===== src/rtl/ps2_pkg.sv =====
// rtl/ps2_pkg.sv - PS/2 receiver frame constants, FSM state type and parity helper
package ps2_pkg;

    localparam int DATA_BITS = 8;
    localparam int BIT_CNT_W = $clog2(DATA_BITS);
    localparam logic START_BIT = 1'b0;
    localparam logic STOP_BIT = 1'b1;
    localparam logic ODD_PARITY = 1'b1;

    typedef enum logic [1:0] {
        ST_IDLE,
        ST_DATA,
        ST_PARITY,
        ST_STOP
    } ps2_state_t;

    function automatic logic parity_ok(input logic [DATA_BITS-1:0] data, input logic par);
        return (^{data, par}) == ODD_PARITY;
    endfunction

endpackage


===== src/rtl/ps2_sync_filter.sv =====
// rtl/ps2_sync_filter.sv - 2-flop synchronizer plus run-length glitch filter for one PS/2 line
module ps2_sync_filter #(
    parameter int FILT_LEN = 8
) (
    input  logic clk,
    input  logic N_RESET,
    input  logic i_raw,
    output logic o_filt
);

    localparam int CW = $clog2(FILT_LEN + 1);
    localparam logic [CW-1:0] CNT_LAST = CW'(FILT_LEN - 1);

    logic [1:0]    r_sync;
    logic          r_filt;
    logic [CW-1:0] r_cnt;

    // The output flips only once FILT_LEN consecutive synchronized samples disagree with it.
    always_ff @(posedge clk or negedge N_RESET) begin
        if (!N_RESET) begin
            r_sync <= 2'b11;
            r_filt <= 1'b1;
            r_cnt  <= '0;
        end else begin
            r_sync <= {r_sync[0], i_raw};
            if (r_sync[1] != r_filt) begin
                if (r_cnt == CNT_LAST) begin
                    r_filt <= r_sync[1];
                    r_cnt  <= '0;
                end else begin
                    r_cnt <= r_cnt + CW'(1);
                end
            end else begin
                r_cnt <= '0;
            end
        end
    end

    assign o_filt = r_filt;

endmodule


===== src/rtl/ps2_rx_fifo.sv =====
// rtl/ps2_rx_fifo.sv - PS/2 device-to-host frame receiver feeding a scan-code FIFO
module ps2_rx_fifo
    import ps2_pkg::*;
#(
    parameter int FILT_LEN    = 8,
    parameter int TIMEOUT_CYC = 100000,
    parameter int DEPTH       = 8
) (
    input  logic                     clk,
    input  logic                     N_RESET,
    input  logic                     ps2Clk,
    input  logic                     ps2Data,
    output logic [7:0]               out_data,
    output logic                     out_valid,
    input  logic                     out_ready,
    output logic [$clog2(DEPTH):0]   level,
    output logic                     rx_err,
    output logic                     ovf,
    input  logic                     ovf_clr
);

    localparam int AW = $clog2(DEPTH);
    localparam int TW = $clog2(TIMEOUT_CYC + 1);
    localparam logic [TW-1:0] TIMER_LAST = TW'(TIMEOUT_CYC - 1);
    localparam logic [BIT_CNT_W-1:0] BIT_LAST = BIT_CNT_W'(DATA_BITS - 1);
    localparam logic [AW:0] LVL_FULL = (AW + 1)'(DEPTH);
    localparam logic [AW:0] LVL_ONE = (AW + 1)'(1);

    logic w_clk_f;
    logic w_data_f;
    logic w_fall;
    logic w_frame_ok;
    logic w_push;
    logic w_pop;
    logic w_push_ok;

    ps2_state_t              r_state;
    logic [BIT_CNT_W-1:0]    r_bit_cnt;
    logic [DATA_BITS-1:0]    r_shift;
    logic                    r_parity;
    logic [TW-1:0]           r_timer;
    logic                    r_clk_prev;
    logic                    r_rx_err;

    logic [DATA_BITS-1:0]    r_mem [DEPTH];
    logic [AW-1:0]           r_wr_ptr;
    logic [AW-1:0]           r_rd_ptr;
    logic [AW:0]             r_level;
    logic                    r_ovf;

    ps2_sync_filter #(.FILT_LEN(FILT_LEN)) u_clk_filt (
        .clk     (clk),
        .N_RESET (N_RESET),
        .i_raw   (ps2Clk),
        .o_filt  (w_clk_f)
    );

    ps2_sync_filter #(.FILT_LEN(FILT_LEN)) u_data_filt (
        .clk     (clk),
        .N_RESET (N_RESET),
        .i_raw   (ps2Data),
        .o_filt  (w_data_f)
    );

    assign w_fall     = r_clk_prev & ~w_clk_f;
    assign w_frame_ok = (w_data_f == STOP_BIT) && parity_ok(r_shift, r_parity);
    assign w_push     = w_fall && (r_state == ST_STOP) && w_frame_ok;
    assign w_pop      = (r_level != '0) && out_ready;
    // A full FIFO can still take the byte when the head leaves in the same cycle.
    assign w_push_ok  = w_push && ((r_level < LVL_FULL) || w_pop);

    always_ff @(posedge clk or negedge N_RESET) begin
        if (!N_RESET) begin
            r_state    <= ST_IDLE;
            r_bit_cnt  <= '0;
            r_shift    <= '0;
            r_parity   <= 1'b0;
            r_timer    <= '0;
            r_clk_prev <= 1'b1;
            r_rx_err   <= 1'b0;
        end else begin
            r_clk_prev <= w_clk_f;
            r_rx_err   <= 1'b0;
            if (r_state == ST_IDLE) begin
                r_timer <= '0;
                if (w_fall && (w_data_f == START_BIT)) begin
                    r_state   <= ST_DATA;
                    r_bit_cnt <= '0;
                end
            end else if (w_fall) begin
                r_timer <= '0;
                case (r_state)
                    ST_DATA: begin
                        r_shift <= {w_data_f, r_shift[DATA_BITS-1:1]};
                        if (r_bit_cnt == BIT_LAST) begin
                            r_state <= ST_PARITY;
                        end else begin
                            r_bit_cnt <= r_bit_cnt + BIT_CNT_W'(1);
                        end
                    end
                    ST_PARITY: begin
                        r_parity <= w_data_f;
                        r_state  <= ST_STOP;
                    end
                    default: begin
                        r_state  <= ST_IDLE;
                        r_rx_err <= ~w_frame_ok;
                    end
                endcase
            end else if (r_timer == TIMER_LAST) begin
                r_state  <= ST_IDLE;
                r_timer  <= '0;
                r_shift  <= '0;
                r_rx_err <= 1'b1;
            end else begin
                r_timer <= r_timer + TW'(1);
            end
        end
    end

    always_ff @(posedge clk or negedge N_RESET) begin
        if (!N_RESET) begin
            for (int i = 0; i < DEPTH; i++) begin
                r_mem[i] <= '0;
            end
            r_wr_ptr <= '0;
            r_rd_ptr <= '0;
            r_level  <= '0;
            r_ovf    <= 1'b0;
        end else begin
            if (w_push_ok) begin
                r_mem[r_wr_ptr] <= r_shift;
                r_wr_ptr        <= r_wr_ptr + AW'(1);
            end
            if (w_pop) begin
                r_rd_ptr <= r_rd_ptr + AW'(1);
            end
            case ({w_push_ok, w_pop})
                2'b10:   r_level <= r_level + LVL_ONE;
                2'b01:   r_level <= r_level - LVL_ONE;
                default: r_level <= r_level;
            endcase
            if (w_push && !w_push_ok) begin
                r_ovf <= 1'b1;
            end else if (ovf_clr) begin
                r_ovf <= 1'b0;
            end
        end
    end

    assign out_data  = r_mem[r_rd_ptr];
    assign out_valid = (r_level != '0);
    assign level     = r_level;
    assign rx_err    = r_rx_err;
    assign ovf       = r_ovf;

endmodule


===== config.mk =====
export PLATFORM = asap7
export DESIGN_NAME = ps2_rx_fifo
export DESIGN_NICKNAME = d
export VERILOG_FILES = /design/src/rtl/ps2_pkg.sv /design/src/rtl/ps2_sync_filter.sv /design/src/rtl/ps2_rx_fifo.sv
export SDC_FILE = /design/constraint.sdc
export NUM_CORES = 1
export LEC_CHECK = 0
export ABC_AREA = 1
export BUFFER_PORTS_ARGS = -buffer_cell BUFx2_ASAP7_75t_R
export CAP_MARGIN = 30
export CORE_MARGIN = 3
export CORE_UTILIZATION = 60
export CORNER = WC
export CTS_CLUSTER_SIZE = 40
export DETAILED_ROUTE_END_ITERATION = 10
export PLACE_DENSITY_LB_ADDON = 0.08
export SETUP_SLACK_MARGIN = 50.0
export SYNTH_ARGS = -nofsm -noshare
export SYNTH_HDL_FRONTEND = slang
export SYNTH_SLANG_ARGS = --single-unit

===== constraint.sdc =====
# times in ps, capacitances in fF
create_clock -name clk -period 1670 [get_ports clk]
set_clock_uncertainty 10 [all_clocks]
set_input_delay 83.5 -clock clk [delete_from_list [all_inputs] [get_ports clk]]
set_output_delay 83.5 -clock clk [all_outputs]
set_load 1 [all_outputs]

===== asap7_excerpts/config.mk =====
# Some lines of asap7/config.mk
# The design's config.mk overrides what is set with ?=.
export DONT_USE_CELLS          = *x1p*_ASAP7* *xp*_ASAP7*
export DONT_USE_CELLS          += SDF* ICG*
export IO_PLACER_H             ?= M4
export IO_PLACER_V             ?= M5
export PLACE_DENSITY ?= 0.60
export MIN_ROUTING_LAYER       ?= M2
export MIN_CLK_ROUTING_LAYER   ?= M4
export MAX_ROUTING_LAYER       ?= M7

===== asap7_excerpts/tech.lef =====
# Some lines of asap7/lef/asap7_tech_1x_201209.lef
LAYER M1
  TYPE ROUTING ;
  DIRECTION VERTICAL ;
  PITCH 0.036 ;
  WIDTH 0.018 ;
END M1
LAYER M2
  TYPE ROUTING ;
  DIRECTION HORIZONTAL ;
  WIDTH 0.018 ;
  PITCH 0.045 0.036 ;
END M2
LAYER M3
  TYPE ROUTING ;
  DIRECTION VERTICAL ;
  PITCH 0.036 ;
  WIDTH 0.018 ;
END M3
LAYER M4
  TYPE ROUTING ;
  DIRECTION HORIZONTAL ;
  PITCH 0.048 ;
  WIDTH 0.024 ;
END M4
LAYER M5
  TYPE ROUTING ;
  DIRECTION VERTICAL ;
  PITCH 0.048 ;
  WIDTH 0.024 ;
END M5
LAYER M6
  TYPE ROUTING ;
  DIRECTION HORIZONTAL ;
  PITCH 0.064 ;
  WIDTH 0.032 ;
END M6
LAYER M7
  TYPE ROUTING ;
  DIRECTION VERTICAL ;
  PITCH 0.064 ;
  WIDTH 0.032 ;
  TYPE ROUTING ;
  DIRECTION VERTICAL ;
END M7
# Some lines of asap7/lef/asap7sc7p5t_28_R_1x_220121a.lef
SITE asap7sc7p5t
  CLASS CORE ;
  SIZE 0.054 BY 0.270 ;
END asap7sc7p5t

===== asap7_excerpts/setRC.tcl =====
# Some lines of asap7/setRC.tcl
# kohm/um and fF/um, for estimates until the routed wires are extracted.
set_layer_rc -layer M2 -resistance 4.62311E-02 -capacitance 1.84542E-01
set_layer_rc -layer M3 -resistance 3.63251E-02 -capacitance 1.53955E-01
set_layer_rc -layer M4 -resistance 2.03083E-02 -capacitance 1.89434E-01
set_layer_rc -layer M5 -resistance 1.93005E-02 -capacitance 1.71593E-01
set_layer_rc -layer M6 -resistance 1.18619E-02 -capacitance 1.76146E-01
set_layer_rc -layer M7 -resistance 1.25311E-02 -capacitance 1.47030E-01
set_wire_rc -signal -resistance 3.23151E-02 -capacitance 1.73323E-01
set_wire_rc -clock -resistance 5.13971E-02 -capacitance 1.44549E-01

===== asap7_excerpts/cells.lib =====
/* Excerpt of the cell library that the flow read, with its values unchanged. Cells: for some kinds
   of gate, the type with the most total area after synthesis. It also covers part of the worst
   setup path after layout. Delay tables are given for some arcs of that path, cut to the rows and
   columns near its slews and loads. Of an arc's conditions, only those that set its delay on the
   path are kept. Units and nominal conditions, the same in each file, are given once. Other cells,
   attributes and tables are omitted. */
/* asap7/lib/NLDM/asap7sc7p5t_AO_RVT_SS_nldm_211120.lib.gz */
library (asap7sc7p5t_AO_RVT_SS_nldm_211120) {
  delay_model : table_lookup;
  capacitive_load_unit (1,ff);
  leakage_power_unit : "1pW";
  time_unit : "1ps";
  voltage_unit : "1V";
  nom_temperature : 100;
  nom_voltage : 0.63;
  operating_conditions (PVT_0P63V_100C) {
    process : 1;
    temperature : 100;
    voltage : 0.63;
  }
  lu_table_template (delay_template_7x7_x1) {
    variable_1 : input_net_transition;
    variable_2 : total_output_net_capacitance;
  }
  cell (AO21x1_ASAP7_75t_R) {
    area : 0.08748;
    leakage_power () {
      value : 1595.57;
    }
    pin (Y) {
      direction : output;
      function : "(A1 * A2) + (B)";
    }
    pin (A1) {
      direction : input;
      capacitance : 0.514506;
      rise_capacitance : 0.514506;
      fall_capacitance : 0.50706;
    }
    pin (A2) {
      direction : input;
      capacitance : 0.528252;
      rise_capacitance : 0.528014;
      fall_capacitance : 0.528252;
    }
    pin (B) {
      direction : input;
      capacitance : 0.529141;
      rise_capacitance : 0.525341;
      fall_capacitance : 0.529141;
    }
  }
  cell (AOI22x1_ASAP7_75t_R) {
    area : 0.1458;
    pin (Y) {
      direction : output;
      function : "(!A1 * !B1) + (!A1 * !B2) + (!A2 * !B1) + (!A2 * !B2)";
      timing () {
        related_pin : "B1";
        timing_sense : negative_unate;
        timing_type : combinational;
        when : "(!A1 * !A2 * B2)";
        cell_fall (delay_template_7x7_x1) {
          index_1 ("20, 40");
          index_2 ("0.72, 1.44, 2.88");
          values ( \
            "16.7163, 19.9319, 26.2846", \
            "20.9803, 24.7628, 31.6455" \
          );
        }
      }
    }
    pin (A1) {
      direction : input;
      capacitance : 0.987656;
      rise_capacitance : 0.987656;
      fall_capacitance : 0.974567;
    }
    pin (A2) {
      direction : input;
      capacitance : 1.12209;
      rise_capacitance : 1.12209;
      fall_capacitance : 1.12164;
    }
    pin (B1) {
      direction : input;
      capacitance : 0.901128;
      rise_capacitance : 0.901128;
      fall_capacitance : 0.89825;
    }
    pin (B2) {
      direction : input;
      capacitance : 1.03835;
      rise_capacitance : 1.02874;
      fall_capacitance : 1.03835;
    }
  }
}
/* asap7/lib/NLDM/asap7sc7p5t_INVBUF_RVT_SS_nldm_220122.lib.gz */
library (asap7sc7p5t_INVBUF_RVT_SS_nldm_211120) {
  lu_table_template (delay_template_7x7_x1) {
    variable_1 : input_net_transition;
    variable_2 : total_output_net_capacitance;
  }
  cell (BUFx2_ASAP7_75t_R) {
    area : 0.0729;
    pin (Y) {
      direction : output;
      function : "A";
      timing () {
        related_pin : "A";
        timing_sense : positive_unate;
        timing_type : combinational;
        cell_fall (delay_template_7x7_x1) {
          index_1 ("20, 40");
          index_2 ("1.44, 2.88, 5.76");
          values ( \
            "32.9584, 37.607, 45.5072", \
            "39.9892, 44.6455, 52.5143" \
          );
        }
      }
    }
    pin (A) {
      direction : input;
      capacitance : 0.5065;
      rise_capacitance : 0.5065;
      fall_capacitance : 0.506375;
    }
  }
  cell (INVx1_ASAP7_75t_R) {
    area : 0.04374;
    pin (Y) {
      direction : output;
      function : "!A";
      timing () {
        related_pin : "A";
        timing_sense : negative_unate;
        timing_type : combinational;
        cell_rise (delay_template_7x7_x1) {
          index_1 ("40, 80, 160, 320");
          index_2 ("5.76, 11.52");
          values ( \
            "55.3468, 92.0173", \
            "70.5385, 107.323", \
            "96.2208, 137.845", \
            "130.32, 188.379" \
          );
        }
      }
    }
    pin (A) {
      direction : input;
      capacitance : 0.578766;
      rise_capacitance : 0.578766;
      fall_capacitance : 0.578112;
    }
  }
}
/* asap7/lib/NLDM/asap7sc7p5t_OA_RVT_SS_nldm_211120.lib.gz */
library (asap7sc7p5t_OA_RVT_SS_nldm_211120) {
  lu_table_template (delay_template_7x7_x1) {
    variable_1 : input_net_transition;
    variable_2 : total_output_net_capacitance;
  }
  cell (OA21x2_ASAP7_75t_R) {
    area : 0.10206;
    pin (Y) {
      direction : output;
      function : "(A1 * B) + (A2 * B)";
      timing () {
        related_pin : "B";
        timing_sense : positive_unate;
        timing_type : combinational;
        when : "(A1 * !A2)";
        cell_rise (delay_template_7x7_x1) {
          index_1 ("10, 20, 40");
          index_2 ("1.44, 2.88");
          values ( \
            "32.7354, 38.5181", \
            "35.238, 41.0318", \
            "40.1875, 45.9779" \
          );
        }
      }
    }
    pin (A1) {
      direction : input;
      capacitance : 0.513005;
      rise_capacitance : 0.508331;
      fall_capacitance : 0.513005;
    }
    pin (A2) {
      direction : input;
      capacitance : 0.542924;
      rise_capacitance : 0.542924;
      fall_capacitance : 0.542145;
    }
    pin (B) {
      direction : input;
      capacitance : 0.531608;
      rise_capacitance : 0.531608;
      fall_capacitance : 0.525547;
    }
  }
}
/* asap7/lib/NLDM/asap7sc7p5t_SEQ_RVT_SS_nldm_220123.lib */
library (asap7sc7p5t_SEQ_RVT_SS_nldm_220123) {
  cell (DFFASRHQNx1_ASAP7_75t_R) {
    area : 0.37908;
    leakage_power () {
      value : 4004.39;
    }
    pin (QN) {
      direction : output;
      function : "IQN";
    }
    pin (CLK) {
      direction : input;
      capacitance : 0.433982;
      rise_capacitance : 0.433982;
      fall_capacitance : 0.433396;
    }
    pin (D) {
      direction : input;
      capacitance : 0.527811;
      rise_capacitance : 0.527811;
      fall_capacitance : 0.521693;
    }
    pin (RESETN) {
      direction : input;
      capacitance : 0.704025;
      rise_capacitance : 0.704025;
      fall_capacitance : 0.701066;
    }
    pin (SETN) {
      direction : input;
      capacitance : 1.02641;
      rise_capacitance : 1.02641;
      fall_capacitance : 1.0259;
    }
    ff (IQN,IQNN) {
      clear : "!SETN";
      clocked_on : "CLK";
      next_state : "!D";
      preset : "!RESETN";
    }
  }
}
/* asap7/lib/NLDM/asap7sc7p5t_SIMPLE_RVT_SS_nldm_211120.lib.gz */
library (asap7sc7p5t_SIMPLE_RVT_SS_nldm_211120) {
  lu_table_template (delay_template_7x7_x1) {
    variable_1 : input_net_transition;
    variable_2 : total_output_net_capacitance;
  }
  cell (NAND3x1_ASAP7_75t_R) {
    area : 0.16038;
    leakage_power () {
      value : 1108.92;
    }
    pin (Y) {
      direction : output;
      function : "(!A) + (!B) + (!C)";
    }
    pin (A) {
      direction : input;
      capacitance : 1.2053;
      rise_capacitance : 1.2042;
      fall_capacitance : 1.2053;
    }
    pin (B) {
      direction : input;
      capacitance : 1.17111;
      rise_capacitance : 1.17111;
      fall_capacitance : 1.12726;
    }
    pin (C) {
      direction : input;
      capacitance : 1.11928;
      rise_capacitance : 1.11928;
      fall_capacitance : 1.06684;
    }
  }
  cell (NOR2x1_ASAP7_75t_R) {
    area : 0.08748;
    pin (Y) {
      direction : output;
      function : "(!A * !B)";
      timing () {
        related_pin : "A";
        timing_sense : negative_unate;
        timing_type : combinational;
        cell_fall (delay_template_7x7_x1) {
          index_1 ("160, 320");
          index_2 ("2.88, 5.76, 11.52, 23.04");
          values ( \
            "68.5181, 90.6727, 124.382, 180.645", \
            "95.4401, 126.185, 173.026, 242.659" \
          );
        }
      }
    }
    pin (A) {
      direction : input;
      capacitance : 0.940205;
      rise_capacitance : 0.913092;
      fall_capacitance : 0.940205;
    }
    pin (B) {
      direction : input;
      capacitance : 0.955654;
      rise_capacitance : 0.955654;
      fall_capacitance : 0.953931;
    }
  }
}

### The excerpt's cells in the synthesized netlist

Instances and area:

| cell type | count | area of all instances (sq um) |
|---|---|---|
| DFFASRHQNx1 | 122 | 46.248 |
| AO21x1 | 103 | 9.010 |
| NAND3x1 | 43 | 6.896 |
| NOR2x1 | 60 | 5.249 |
| INVx1 | 76 | 3.324 |
| OA21x2 | 19 | 1.939 |
| BUFx2 | 14 | 1.021 |
| AOI22x1 | 6 | 0.875 |
| other types (29) | 237 | 26.900 |
| all cells | 680 | 101.462 |

### Worst setup path after layout, arc by arc

Loads are pin plus wire capacitance. Wire resistance can move a delay away from a plain table lookup.

| start of the path | value |
|---|---|
| kind | register to output |
| clock arrival at the launching flip-flop | 120.2 ps |

Arcs:

| cell type | timing arc | transitions | wire delay to the input (ps) | slew at the input (ps) | output load (fF) | cell delay (ps) |
|---|---|---|---|---|---|---|
| DFFASRHQNx1 | CLK->QN | rise->rise | 0.0 | 20.2 | 13.40 | 173.9 |
| NOR2x1 | A->Y | rise->fall | 2.2 | 213.6 | 9.75 | 128.2 |
| INVx1 | A->Y | fall->rise | 0.4 | 153.3 | 6.08 | 96.1 |
| OA21x2 | A1->Y | rise->rise | 0.9 | 121.3 | 0.59 | 56.0 |
| OA21x2 | B->Y | rise->rise | 0.0 | 19.7 | 1.91 | 36.9 |
| AOI22x1 | B1->Y | rise->fall | 0.4 | 24.6 | 0.93 | 18.6 |
| BUFx2 | A->Y | fall->fall | 0.1 | 34.6 | 1.35 | 37.7 |

| at the end point | value |
|---|---|
| arrival time | 671.8 ps |
| data required time | 1,576.5 ps |
| slack | 904.7 ps |

==> impl_metrics.toml <==
[sta]
final-setup-viol-count = 0
timing.final.crit_period_ps = 765
worst_slew_margin_rel = 0.133
finalHoldViolCount = 0
final.period_utilization = 0.458
worst_pin_slew_ps = 278
grt_setup_unrepaired = "no"
final_max_slew_viol_count = 0
final.setup.tns_ps = 0
fmax_mhz = 1310

[place]
post-dp-hpwl_um = 1270
place_congestion = 0.538
buffer_ports.inserted = 20

[floorplanning]
placementRows = 47
die_h_um = 19.0
placeableCoreArea_um2 = 164
initial_core_utilization = 0.617
ioPinCount = 21
die_x_um = 19.0
dieArea_um2 = 361

[pwr]
pwr_density_cell_nw_per_um2 = 2110
switching_part_of_the_total = 0.360
p_int_mw = 0.153
share_comb_of_total_power = 0.374
power.static_leakage_nw = 1090
seqPwrFrac = 0.318
clock_power_share = 0.308
net-switching-power_mw = 0.0866
vdd_ir_drop_max_mv = 0.783

[logic_synthesis]
yosys.area.top_type = "DFFASRHQNx1_ASAP7_75t_R"
synth.top_cell.area_share = 0.456
postSynth.asyncResetShare = 1.00
synth_area_leaders = "DFFASRHQNx1_ASAP7_75t_R (46%), AO21x1_ASAP7_75t_R (8.9%), NAND3x1_ASAP7_75t_R (6.8%)"
syn-mean-instance-area_um2 = 0.149
synth-seq-area-share = 0.456
synth_area_um2 = 101
ys.flop_type = "DFFASRHQNx1_ASAP7_75t_R"
synth.distinct_cells = 37
ys_seq_elements = 122
netlist_instances = 680
synthesis.yosys.warnings = 1

[detailed_routing]
detailedRoute.firstIterationViolations = 107
first_pass_iters = 4
wirelength_um = 1750
route.antenna.remaining_nets = 0
drc = 0
detailroute.via_count = 6320
wl_per_cell_um = 1.87
route.detailed.vias_per_inst = 6.76

[grt]
grt_first_pass_wirelength_um = 2920
grt_start_max_net_pins = 75
gr-total-overflow = 0
groute.usage.overall = 0.0598
grt_pass1_vias = 5976

[critical_path]
timing.critical_path.fanout_max = 19
critical-path-top-delay-family = "flip-flops"
worst_path_most_repeated_cell = "OA21x2_ASAP7_75t_R"
critical_path.endpoint_type = "output port"
critical_path_required_ps = 1577
critical_path.n_buffers_inverters = 2
reg2regPathDepth = 10
timing.critical_path.cells = "NOR2x1 > INVx1 > OA21x2 > OA21x2 > AOI22x1 > BUFx2"
critPathKind = "register to output port"
critical_path.reg2reg.startpoint = "r_shift[4]$_DFFE_PN0P_"
regToRegSetupSlack_ps = 916
worstReg2RegEnd = "r_mem[40]$_DFFE_PN0P_"
crit_slowest_cell = "DFFASRHQNx1_ASAP7_75t_R"
timing.critical_path.from_type = "register"
critical-path-max-stage-delay_ps = 174
crit_arrival_ps = 672

[cts]
clock_tree.htree_level_count = 4
post_cts_resized = 0
cts-root-buf = "BUFx4_ASAP7_75t_R"
cts_num_sinks = 122
worst_skew_pair.late_latency_ps = 122
ctsHoldBuffers = 7
clk_pin_slew_worst_paths_ps = 22
cts.path.max_buffers = 2
cts_made_buffers = 17
post_cts.repair.setup_buffers = 0
tritoncts = "built"

[finish]
layout.filler_cells = 860
layout-drive-gt1-share = 0.182
diodes = 0
area_delta_synth_final_pct = 12.6
finalCoreUtilization = 0.695
fin_nets = 835

[flow_run]
timing.max_cap.violations = 0

[hold_path]
hp-class = "primary input to async pin"

[status]
run_status = "finished, final reports clean"
[layer usage]
metal / GRT usage / share of wire / vias to the layer above / routed length (um)
M1: - / - / 2411 / -
M2: 0.131 / 0.37 / 3567 / 652
M3: 0.129 / 0.54 / 301 / 939
M4: 0.0140 / 0.072 / 41 / 126
M5: 0.0137 / 0.018 / 0 / 31
M6: 0 / 0 / 0 / 0
M7: 0 / 0 / - / 0
[Yosys cell counts, types with 6 or more instances]
| cell type | count |
|---|---|
| INVx1_ASAP7_75t_R | 76 |
| NAND2x1_ASAP7_75t_R | 63 |
| BUFx2_ASAP7_75t_R | 14 |
| AO21x1_ASAP7_75t_R | 103 |
| NOR2x1_ASAP7_75t_R | 60 |
| OR3x1_ASAP7_75t_R | 8 |
| XOR2x2_ASAP7_75t_R | 11 |
| AOI21x1_ASAP7_75t_R | 13 |
| INVx2_ASAP7_75t_R | 8 |
| AND3x1_ASAP7_75t_R | 24 |
| NAND2x2_ASAP7_75t_R | 20 |
| OA21x2_ASAP7_75t_R | 19 |
| OAI21x1_ASAP7_75t_R | 29 |
| NAND3x1_ASAP7_75t_R | 43 |
| AND2x2_ASAP7_75t_R | 14 |
| AOI221x1_ASAP7_75t_R | 6 |
| AOI22x1_ASAP7_75t_R | 6 |
| DFFASRHQNx1_ASAP7_75t_R | 122 |
[cells by family after synthesis]
kind of cell,share of synthesized area
AO/OA/AOI/OAI,0.186
adder cells (fa/ha/maj),0.00201
AND/OR/NAND/NOR,0.263
XOR/XNOR,0.0254
flip-flops,0.456
other,0.000431
buffers and inverters,0.0675
[power by group through the flow]
stage | Clock, mW | Sequential, mW | Combinational, mW
after floorplan | 0 | 0.0734 | 0.0769
after global placement | 0 | 0.0774 | 0.0890
after detailed placement | 0 | 0.0777 | 0.0901
after CTS | 0.0750 | 0.0765 | 0.0906
after global routing | 0.0773 | 0.0772 | 0.0952
final | 0.0742 | 0.0765 | 0.0900
[registers in the layout (all words and copies together), names as in the netlist, 3 cells and up]
name,flops
r_mem,64
r_timer,17
r_shift,8
level,4
u_clk_filt.r_cnt,4
u_data_filt.r_cnt,4
r_bit_cnt,3
r_rd_ptr,3
r_wr_ptr,3
[stage by stage]
step / total power [mW] / cells / hold slack, ps / setup slack [ps] / cell area [um^2]
after detailed placement: 0.168 / 893 / 60.9 / 928 / 108
after floorplan: 0.150 / 801 / 30.7 / 1079 / 107
final: 0.241 / 935 / 11.9 / 905 / 114
after global routing: 0.250 / 935 / 11.7 / 872 / 114
after CTS: 0.242 / 932 / 0.536 / 902 / 114
after global placement: 0.166 / 893 / 58.0 / 940 / 108
[final cells by class]
cell class                      count  area, um^2  share of cell area
Tap cell                           94        2.74              0.0240
Multi-Input combinational cell    447        48.3               0.423
Clock inverter                      4       0.292             0.00255
Timing Repair Buffer               34        2.57              0.0225
Inverter                           84        3.79              0.0332
Clock buffer                       28        5.00              0.0438
Sequential cell                   122        46.2               0.405
Tie cell                          122        5.34              0.0467
[cells in the final DEF, fill, tap and decap left out, drive strengths merged, types with 2 or more instances in the layout]
cell type / n
DFFASRHQN: 122
TIEHI: 122
AO21: 103
INV: 88
NAND2: 83
NOR2: 64
BUF: 62
NAND3: 44
OAI21: 29
AND3: 25
OA21: 19
AND2: 14
AOI21: 13
XOR2: 12
OR3: 8
AOI221: 6
AOI22: 6
OA211: 4
XNOR2: 4
NOR3: 3
AO221: 2
AND5: 2
OR4: 2
[worst max-delay path by stage]
stage	slack (ps)	to	cells after the start	startpoint
2_1_floorplan	1079	level[2]$_DFFE_PN0P_	14	r_shift[4]$_DFFE_PN0P_
3_3_place_gp	940	r_mem[45]$_DFFE_PN0P_	10	r_shift[4]$_DFFE_PN0P_
3_5_place_dp	928	r_mem[38]$_DFFE_PN0P_	10	r_shift[4]$_DFFE_PN0P_
4_1_cts	902	out_data[3]	6	r_rd_ptr[0]$_DFFE_PN0P_
5_1_grt	872	out_data[3]	6	r_rd_ptr[0]$_DFFE_PN0P_
6_report	905	out_data[3]	6	r_rd_ptr[0]$_DFFE_PN0P_
Note: power is estimated with default switching activity, not from simulation.
